$ cat config.mk
export PLATFORM = ihp-sg13g2
export DESIGN_NAME = key_event
export DESIGN_NICKNAME = d
export VERILOG_FILES = /design/src/rtl/key_event_pkg.sv /design/src/rtl/key_event_ch.sv /design/src/rtl/key_event.sv
export SDC_FILE = /design/constraint.sdc
export NUM_CORES = 1
export LEC_CHECK = 0
export ABC_AREA = 1
export BUFFER_PORTS_ARGS = -buffer_cell sg13g2_buf_4
export CAP_MARGIN = 10
export CORE_UTILIZATION = 35
export DETAILED_ROUTE_END_ITERATION = 10
export GPL_TIMING_DRIVEN = 0
export HOLD_SLACK_MARGIN = 0.12
export SLEW_MARGIN = 5
export SYNTH_ARGS = -nofsm -noshare
export SYNTH_HDL_FRONTEND = slang
export SYNTH_SLANG_ARGS = --single-unit
$ cat constraint.sdc
create_clock -name clk -period 3.05 [get_ports clk]
set_input_delay 0.1525 -clock clk [delete_from_list [all_inputs] [get_ports clk]]
set_output_delay 0.1525 -clock clk [all_outputs]
set_load 0.02 [all_outputs]
$ cat src/rtl/key_event_pkg.sv
// Shared definitions for the key event block: channel FSM states, counter
// width and the default timing constants (100 MHz clock).
package key_event_pkg;

  // Channel FSM states, 2-bit encoding.
  typedef enum logic [1:0] {
    S_LOCK   = 2'd0,
    S_IDLE   = 2'd1,
    S_HELD   = 2'd2,
    S_REPEAT = 2'd3
  } state_t;

  // Width of the per-channel hold/repeat down-counter.
  localparam int CNT_W = 32;

  // Default timing: 1 s to long-press, 200 ms auto-repeat period at 100 MHz.
  localparam int unsigned DEF_LONG_CYCLES   = 32'd100_000_000;
  localparam int unsigned DEF_REPEAT_CYCLES = 32'd20_000_000;

endpackage

$ cat src/rtl/key_event_ch.sv
// One key channel: turns a clean synchronous key level into registered
// one-cycle press / release / long-press / auto-repeat pulses plus a held level.
// 'release' is a reserved word in SystemVerilog, so the release pulse is named rel.
module key_event_ch
  import key_event_pkg::*;
#(
  parameter int unsigned LONG_CYCLES   = DEF_LONG_CYCLES,
  parameter int unsigned REPEAT_CYCLES = DEF_REPEAT_CYCLES
) (
  input  logic clk,
  input  logic rstn,
  input  logic key,
  output logic press,
  output logic rel,
  output logic longp,
  output logic rpt,
  output logic held
);

  // Counter reload values; the counter runs from value-1 down to 0 so that the
  // terminal event lands exactly value edges after the reload.
  localparam logic [CNT_W-1:0] LONG_LOAD = CNT_W'(LONG_CYCLES - 32'd1);
  localparam bit               RPT_EN    = (REPEAT_CYCLES != 32'd0);
  localparam logic [CNT_W-1:0] RPT_LOAD  = RPT_EN ? CNT_W'(REPEAT_CYCLES - 32'd1) : '0;

  state_t           state;
  logic [CNT_W-1:0] cnt;

  // Channel FSM with counter and registered pulse/level outputs.
  always_ff @(posedge clk or negedge rstn) begin
    if (!rstn) begin
      state <= S_LOCK;
      cnt   <= '0;
      press <= 1'b0;
      rel   <= 1'b0;
      longp <= 1'b0;
      rpt   <= 1'b0;
      held  <= 1'b0;
    end else begin
      press <= 1'b0;
      rel   <= 1'b0;
      longp <= 1'b0;
      rpt   <= 1'b0;
      case (state)
        // A key already down at reset must be released before it can fire.
        S_LOCK: begin
          held <= 1'b0;
          if (!key) state <= S_IDLE;
        end
        S_IDLE: begin
          if (key) begin
            state <= S_HELD;
            press <= 1'b1;
            held  <= 1'b1;
            cnt   <= LONG_LOAD;
          end else begin
            held  <= 1'b0;
          end
        end
        // Release has priority over the long-press terminal count.
        S_HELD: begin
          if (!key) begin
            state <= S_IDLE;
            rel   <= 1'b1;
            held  <= 1'b0;
          end else if (cnt == '0) begin
            state <= S_REPEAT;
            longp <= 1'b1;
            held  <= 1'b1;
            cnt   <= RPT_LOAD;
          end else begin
            held  <= 1'b1;
            cnt   <= cnt - 1'b1;
          end
        end
        // With repeat disabled the channel simply sits here until release.
        S_REPEAT: begin
          if (!key) begin
            state <= S_IDLE;
            rel   <= 1'b1;
            held  <= 1'b0;
          end else if (RPT_EN && (cnt == '0)) begin
            rpt   <= 1'b1;
            held  <= 1'b1;
            cnt   <= RPT_LOAD;
          end else if (RPT_EN) begin
            held  <= 1'b1;
            cnt   <= cnt - 1'b1;
          end else begin
            held  <= 1'b1;
          end
        end
        default: begin
          state <= S_LOCK;
          held  <= 1'b0;
        end
      endcase
    end
  end

endmodule

$ cat src/rtl/key_event.sv
// N independent key channels plus a lowest-index priority encoder that
// summarises the press pulses as a single event valid/code pair.
module key_event
  import key_event_pkg::*;
#(
  parameter int          N             = 5,
  parameter int unsigned LONG_CYCLES   = DEF_LONG_CYCLES,
  parameter int unsigned REPEAT_CYCLES = DEF_REPEAT_CYCLES,
  localparam int         CODE_W        = (N > 1) ? $clog2(N) : 1
) (
  input  logic              clk,
  input  logic              rstn,
  input  logic [N-1:0]      key,
  output logic [N-1:0]      press,
  output logic [N-1:0]      rel,
  output logic [N-1:0]      longp,
  output logic [N-1:0]      rpt,
  output logic [N-1:0]      held,
  output logic              evt_valid,
  output logic [CODE_W-1:0] evt_code
);

  for (genvar g = 0; g < N; g++) begin : g_ch
    key_event_ch #(
      .LONG_CYCLES   (LONG_CYCLES),
      .REPEAT_CYCLES (REPEAT_CYCLES)
    ) u_ch (
      .clk   (clk),
      .rstn  (rstn),
      .key   (key[g]),
      .press (press[g]),
      .rel   (rel[g]),
      .longp (longp[g]),
      .rpt   (rpt[g]),
      .held  (held[g])
    );
  end

  assign evt_valid = |press;

  // Lowest-numbered pressed channel wins; scanning downward lets it overwrite.
  always_comb begin
    evt_code = '0;
    for (int i = N - 1; i >= 0; i--) begin
      if (press[i]) evt_code = CODE_W'(i);
    end
  end

endmodule

==> flow_summary.ini, run 1 <==
[detailed_routing]
drtAntennaViolNets = 0
total_wirelength_of_the_detailed_routed_design_microns = 29100
detailroute.via_count = 7774
drt_first_pass_iters = 4
detailed_route_drc_error_count = 0
detail_route.iter0.violations = 361
routedWlPerCell_microns = 22.2
vias_per_cell = 5.93

[global_route]
grt_start_max_net_pins = 17
track_usage = 0.0577
grt_ovf = 0
grt_pass1_vias = 8026
antenna_found_initial = 1
grt_pass1_wl_microns = 48300

[final_layout]
layout_cell_share_with_drive_strength_beyond_1 = 0.118
antennaDiodeCount = 0
area_delta_synth_final_pct = 14.3
nFillCells = 3060
fin_area_sq_um = 20200
post-route-util = 0.403
final_nets = 1318

[worst_setup_path]
cp_max_fo = 8
crit_buf_inv = 4
r2r_path_start = g_ch[2].u_ch.cnt[1]
cp_data_required_time_ns = 3.29
worstSetupPathType = reg2reg
crit_path_max_incr_delay_ns = 0.23
worst_ep_arrival_time_ns = 2.51
timing.critical_path.slowest_stage_cell = sg13g2_nor3_2
cp-start-kind = flop
wp_depth = 16
critical_path.reg2reg.endpoint = g_ch[2].u_ch.cnt[17]
setup.reg_to_reg.worst_slack_ns = 0.78
end_kind = flop
cpLargestDelayFamily = simple AND/OR/NAND/NOR gates
timing.reg2reg.worst_path_depth = 16
path_cells = nor2_2 -> nand3_1 -> buf_4 -> nor3_2 -> nand4_1 -> nor3_2 -> nand4_1 -> buf_4 -> nor2_2 -> nand2_2 -> nor3_2 -> nor2_1 -> buf_4 -> buf_1 -> o21ai_1 -> o21ai_1
crit_path_end = g_ch[2].u_ch.cnt[17]
timing.critical_path.from = g_ch[2].u_ch.cnt[1]

[sta]
setup-violations-final = 0
setup_repair_after_global_routing_missed_its_margin = false
fmax_ghz = 0.441
drv_fanout = 1
slew_headroom = 0.843
timing.clock.skew_ns = 0.0132
post-route-period-util = 0.744
period_needed_ns = 2.27
max_slew.worst_pin.slew_ns = 0.395
worst_slack_ns = 0.782
drv_slew = 0
totalNegativeSetupSlack_ns = 0
final_hold_viol_count = 0

[yosys]
synthesis.instances = 1163
yosys-mux-area-fraction = 0
yosysWarnings = 1
post_synth_xor_area_fraction = 0.0247
yosysUniqueCellTypes = 33
synth.yosys.seq_area_share = 0.541
syn-mean-instance-area_sq_um = 15.2
synth_nets = 1170
synth_top_area_frac = 0.541
area_fraction_in_compound_gates_after_synthesis = 0.115
synth_comb_area_leader = simple AND/OR/NAND/NOR gates
ys.flop_type = sg13g2_dfrbpq_1
synth.cell_area_sq_um = 17600
post_synth_and_or_nand_nor_area_fraction = 0.242
yosys-top-cells-area = sg13g2_dfrbpq_1 (54%), sg13g2_nand2_1 (7.7%), sg13g2_o21ai_1 (6.6%), sg13g2_nor2_1 (5.5%), sg13g2_inv_1 (4.8%)
ys_seq_elements = 195
yosysTopAreaCell = sg13g2_dfrbpq_1

[die]
die_span_x_microns = 260
well_tap_count = 0
die_area_sq_um = 67400
die_height_microns = 260
floorplan.io_pins = 36
core.rowCount = 59
core_area_sq_um = 50000
initial_utilization = 0.353

[clock_network]
post_cts_resize_count = 0
clkLatencyLatePin_ns = 0.38
clock_tree_from_tritoncts = done
htree_levels = 5
tritoncts.num_buffers = 49
cts_root_buf = sg13g2_buf_8
clkTransAtPathRegs_ns = 0.03
ctsLongestPathBuffers = 3
clkSinkCount = 195

[placed_design]
portBuffers = 35
place_area_sq_um = 18600
pre_cts_ws_ns = 0.815
post-dp-hpwl_microns = 21100
gp_congestion = 0.461

[hold_path]
hold_wc_path_type = reg2reg

[status]
run_status = finished with violations
violations_in_the_final_reports = max-fanout violations

[pwr]
fin_total_pwr_w = 0.00632
power_per_cell_area_nw_per_um2 = 313
max-vdd-ir-drop_uv = 4510
power_leakage_nw = 1980

[job]
cap_violations = 0
==> sequential cells by signal, summed over array words and instances (netlist names) <==
register and cells:
g_ch.u_ch.cnt 160, g_ch.u_ch.held 5, g_ch.u_ch.longp 5, g_ch.u_ch.press 5, g_ch.u_ch.rel 5, g_ch.u_ch.rpt 5, g_ch.u_ch.state 10
==> where the power goes <==
part,total (W),internal [W],switching (W)
logic,0.000408,0.000143,0.000265
clock network,0.00234,0.00156,0.000781
registers,0.00357,0.00349,0.0000711
==> repair_timing <==
action,4_1_cts,5_1_grt
hold buffers,5,0
endpoints found under the hold margin,25,0
setup buffers,0,0
==> cells in the mapped netlist (7+ instances only) <==
cell,instances
sg13g2_dfrbpq_1,195
sg13g2_nand2_1,186
sg13g2_inv_1,157
sg13g2_nor2_1,133
sg13g2_o21ai_1,128
sg13g2_buf_1,47
sg13g2_a21oi_1,42
sg13g2_nand3_1,37
sg13g2_nor3_1,36
sg13g2_a22oi_1,33
sg13g2_xnor2_1,25
sg13g2_nand2_2,19
sg13g2_nor2_2,18
sg13g2_nand2b_1,14
sg13g2_nor3_2,13
sg13g2_nand4_1,10
sg13g2_nor4_1,10
sg13g2_and2_1,7
sg13g2_inv_2,7
sg13g2_nand3b_1,7
sg13g2_nor2b_1,7
==> final cells by class <==
class	instances	area [sq um]	area share
buffer	53	432	0.0214
clock buffer	49	1500	0.0746
clock inverter	3	16.3	0.000810
inverter	165	916	0.0454
multi-input combinational	750	6750	0.334
sequential	195	9550	0.474
timing repair buffer	97	1000	0.0497
==> worst reg2reg max path, stage delays in order, from the launching register on <==
cell             delay (ns)
sg13g2_dfrbpq_1        0.18
sg13g2_nor2_2          0.07
sg13g2_nand3_1         0.08
sg13g2_buf_4           0.10
sg13g2_nor3_2          0.14
sg13g2_nand4_1         0.22
sg13g2_nor3_2          0.16
sg13g2_nand4_1         0.14
sg13g2_buf_4           0.13
sg13g2_nor2_2          0.08
sg13g2_nand2_2         0.11
sg13g2_nor3_2          0.23
sg13g2_nor2_1          0.10
sg13g2_buf_4           0.10
sg13g2_buf_1           0.16
sg13g2_o21ai_1         0.08
sg13g2_o21ai_1         0.06
==> through the flow <==
step / instances / hold slack, ns
finish: 1312 / 0.277
detailed placement: 1255 / 0.265
global placement: 1198 / 0.264
CTS: 1312 / 0.271
floorplan: 1163 / 0.205
global route: 1312 / 0.267
==> cells in the final DEF (no fill, tap or decap), types with 25 or more instances in the layout <==
cell type	count
sg13g2_nand3_1	37
sg13g2_nor3_1	36
sg13g2_nand2_1	186
sg13g2_a22oi_1	33
sg13g2_dfrbpq_1	195
sg13g2_o21ai_1	128
sg13g2_buf_8	34
sg13g2_inv_1	160
sg13g2_xnor2_1	25
sg13g2_buf_4	39
sg13g2_nor2_1	133
sg13g2_a21oi_1	42
sg13g2_buf_1	104
==> kinds of logic (layout without fill, tap and decap cells) <==
family / count (synthesis) / count (layout)
xor+xnor: 30 / 30
buf+inv: 218 / 367
simple gates: 507 / 507
flops: 195 / 195
compound gates: 213 / 213
==> worst min-delay path by stage <==
stage	startpoint	to	slack, ns	cells past startpoint
after floorplan	key[4]	g_ch[4].u_ch.rel	0.21	1
after global placement	g_ch[3].u_ch.cnt[31]	g_ch[3].u_ch.cnt[31]	0.26	2
after detailed placement	g_ch[3].u_ch.cnt[31]	g_ch[3].u_ch.cnt[31]	0.27	2
after CTS	key[4]	g_ch[4].u_ch.rel	0.27	3
after global routing	key[1]	g_ch[1].u_ch.rel	0.27	3
final	g_ch[2].u_ch.cnt[31]	g_ch[2].u_ch.cnt[31]	0.28	2
==> metal layers <==
metal | vias to the layer above | wire, microns | GRT usage
Metal2 | 3477 | 15700 | 0.142
Metal3 | 96 | 12900 | 0.0932
Metal4 | 0 | 447 | 0.000255
Metal5 | - | 0 | 0
Metal1 | 4201 | - | -
No activity file was read; power rests on OpenSTA's default activity.
==> inputs of run 2 (changes only) <==
--- a/config.mk
+++ b/config.mk
@@ -5,7 +5,7 @@
 export SDC_FILE = /design/constraint.sdc
 export NUM_CORES = 1
 export LEC_CHECK = 0
-export ABC_AREA = 1
+export ABC_AREA = 0
 export BUFFER_PORTS_ARGS = -buffer_cell sg13g2_buf_4
 export CAP_MARGIN = 10
 export CORE_UTILIZATION = 35
==> constraint.sdc (replaced) <==
create_clock -name clk -period 1.8 [get_ports clk]
set_input_delay 0.09 -clock clk [delete_from_list [all_inputs] [get_ports clk]]
set_output_delay 0.09 -clock clk [all_outputs]
set_load 0.02 [all_outputs]
==> run 2 against run 1 <==
The run still ends with max-fanout violations unresolved. Sequential share of layout area down 2.5 points. Clock skew up 0.0040 ns. Cell count up 2.4%. Synthesized area up 5.8%. Critical path depth down 8. Clock-buffer cell count unchanged. Hold slack worse by 0.0061 ns. Total power up 69%.
==> flow_summary.ini, run 2 <==
[detailed_routing]
detail_route.iter0.violations = 401
route.metal3.wl_microns = 15100
drt_first_pass_iters = 5
drtAntennaViolNets = 0
route.metal4.wl_microns = 1210
vias_per_cell = 6.50
detailed_route_drc_error_count = 0
routedLengthmetal2_microns = 17900
detailroute.via_count = 8742
routedWlPerCell_microns = 25.4
total_wirelength_of_the_detailed_routed_design_microns = 34200

[placed_design]
gp_congestion = 0.443
placed_cells_incl_taps = 1285
portBuffers = 30
pre_cts_ws_ns = 0.0155
post-dp-hpwl_microns = 24900

[worst_setup_path]
wp_depth = 8
crit_buf_inv = 3
crit_path_max_incr_delay_ns = 0.30
crit_top_cell = sg13g2_nor4_2
r2r_path_start = g_ch[1].u_ch.cnt[0]
timing.critical_path.slowest_stage_cell = sg13g2_nor4_2
end_kind = flop
cp_data_required_time_ns = 2.03
worst_ep_arrival_time_ns = 1.90
path_cells = buf_8 -> nor4_2 -> nand3b_1 -> nor4_2 -> buf_2 -> buf_1 -> a21o_1 -> a22oi_1
timing.critical_path.from = g_ch[1].u_ch.cnt[0]
cpLargestDelayFamily = simple AND/OR/NAND/NOR gates
cp-start-kind = flop
cp_max_fo = 8
timing.reg2reg.worst_path_depth = 8
worstSetupPathType = reg2reg

[yosys]
area_fraction_in_compound_gates_after_synthesis = 0.150
ys_seq_elements = 195
syn-mean-instance-area_sq_um = 15.8
synth_comb_area_leader = simple AND/OR/NAND/NOR gates
yosys-mux-area-fraction = 0.0107
post_synth_and_or_nand_nor_area_fraction = 0.237
synth_nets = 1187
yosysWarnings = 1
post_synth_xor_area_fraction = 0.0109
synth.most_common_cell = sg13g2_dfrbpq_1
synth.top_cells.by_count = sg13g2_dfrbpq_1 (195), sg13g2_o21ai_1 (143), sg13g2_inv_1 (90)
synth.yosys.seq_area_share = 0.512
yosysTopAreaCell = sg13g2_dfrbpq_1
synth.cell_area_sq_um = 18700
yosys-top-cells-area = sg13g2_dfrbpq_1 (51%), sg13g2_o21ai_1 (6.9%), sg13g2_buf_1 (3.3%), sg13g2_nand2_1 (3.3%), sg13g2_nor2_1 (3.1%)
yosysUniqueCellTypes = 35
ys.flop_type = sg13g2_dfrbpq_1
synth_top_area_frac = 0.512
synthesis.instances = 1180

[final_layout]
largest-register = g_ch.u_ch.cnt
biggestRegsByFlops = g_ch.u_ch.cnt: 160 flops, g_ch.u_ch.state: 10 flops
antennaDiodeCount = 0
nFillCells = 3183
layout_cell_share_with_drive_strength_beyond_1 = 0.102
area_delta_synth_final_pct = 14.0
layoutNonFillerInstCount = 1344
largest_register_ff_count = 160
layout.cells.most_common = sg13g2_dfrbpq_1
final_nets = 1350
layout.cells.most_common_list = sg13g2_dfrbpq_1 (195), sg13g2_buf_1 (161), sg13g2_o21ai_1 (143)

[hold_path]
hold_wc_path_type = reg2reg
hold_path_depth = 2
hold_path.startpoint = g_ch[4].u_ch.cnt[31]

[clock_network]
clkTransAtPathRegs_ns = 0.03
clkLatencyLatePin_ns = 0.38
ctsLongestPathBuffers = 3
cts_root_buf = sg13g2_buf_8
htree_levels = 5
clkSinkCount = 195
tritoncts.num_buffers = 49
clock_tree_from_tritoncts = done

[sta]
slew_headroom = 0.844
drv_fanout = 1
setup-violations-final = 0
worst_slack_ns = 0.130
timing.clock.skew_ns = 0.0171
drv_slew = 0
final_hold_viol_count = 0
post-route-period-util = 0.928
fmax_ghz = 0.599
period_needed_ns = 1.67
setup_repair_after_global_routing_missed_its_margin = false
max_slew.worst_pin.slew_ns = 0.391
totalNegativeSetupSlack_ns = 0

[global_route]
grt_pass1_vias = 9034
grt_ovf = 0
antenna_found_initial = 0
grt_start_max_net_pins = 17
track_usage = 0.0642
grt_pass1_wl_microns = 55700

[die]
die_height_microns = 266
initial_utilization = 0.357
well_tap_count = 0
floorplan.io_pins = 36
die_span_x_microns = 266
core_area_sq_um = 52300
core.rowCount = 60
die_area_sq_um = 70700

[status]
run_status = finished with violations
violations_in_the_final_reports = max-fanout violations

[job]
cap_violations = 0

[pwr]
power_leakage_nw = 2060
power_per_cell_area_nw_per_um2 = 501
max-vdd-ir-drop_uv = 8210
==> run 2: cell count changes after synthesis, sizes merged, moves of 13 or more <==
| cell | delta |
|---|---|
| a21o | +29 |
| o21ai | +15 |
| nand3 | +20 |
| or3 | +16 |
| buf | +65 |
| inv | -75 |
| nand2 | -115 |
| nor2 | -68 |
| xnor2 | -14 |
| nor4 | +37 |
| nor2b | +13 |
| a22oi | +13 |
==> run 2: path summary, 6_finish.rpt <==
check / slack [ns] / endpoint
min in group asynchronous: 0.35 / g_ch[4].u_ch.held
hold reg to reg: 0.27 / g_ch[4].u_ch.cnt[31]
hold / removal: 0.27 / g_ch[4].u_ch.cnt[31]
setup / recovery: 0.13 / g_ch[1].u_ch.cnt[26]
max in group asynchronous: 0.73 / g_ch[2].u_ch.cnt[12]
setup reg to reg: 0.13 / g_ch[1].u_ch.cnt[26]
==> run 2: tightest hold or removal path: stages (launching register included) <==
cell and delay [ns]:
sg13g2_dfrbpq_1 0.18, sg13g2_inv_1 0.03, sg13g2_a21oi_1 0.03
==> run 2: area by class of cell <==
cell class	instances	area [sq um]	area share
Sequential cell	195	9550	0.449
Multi-Input combinational cell	777	7630	0.359
Clock buffer	49	1500	0.0707
Timing Repair Buffer	112	1080	0.0507
Buffer	118	1000	0.0471
Inverter	90	492	0.0231
Clock inverter	3	16.3	0.000767
==> run 2: per-stage QoR <==
step / hold slack, ns / instance area, sq um / power, W / util
finish: 0.271 / 21300 / 0.0107 / 0.407
global route: 0.296 / 21300 / 0.0110 / 0.407
CTS: 0.271 / 21300 / 0.0107 / 0.407
detailed placement: 0.265 / 19700 / 0.00671 / 0.376
global placement: 0.261 / 19100 / 0.00666 / 0.366
floorplan: 0.187 / 18700 / 0.00643 / -
==> run 2: routing by layer <==
layer,vias to the layer above,GRT usage,share of wire
Metal5,-,0,0
Metal4,0,0.00207,0.035
Metal1,4551,-,-
Metal3,192,0.105,0.44
Metal2,3999,0.155,0.52
==> run 2: cell families (layout without fill, tap and decap cells) <==
family	count (synthesis)	count (layout)
AOI/OAI and AO/OA	283	283
xor gates and xnor gates	14	14
and+or+nand+nor	469	469
muxes	11	11
DFF	195	195
buffers and inverters	208	372
==> run 2: what timing repair did <==
item	in CTS	in global routing
setup buffers	0	2
resized for setup	1	3
pin swaps	0	1
setup endpoints to repair	1	9
hold buffers	5	0
endpoints found under the hold margin	15	0
==> run 2: where the power goes <==
group,internal [W],switching (W),total (W)
Sequential,0.00585,0.0000935,0.00594
Clock,0.00264,0.00134,0.00398
Combinational,0.000285,0.000444,0.000729
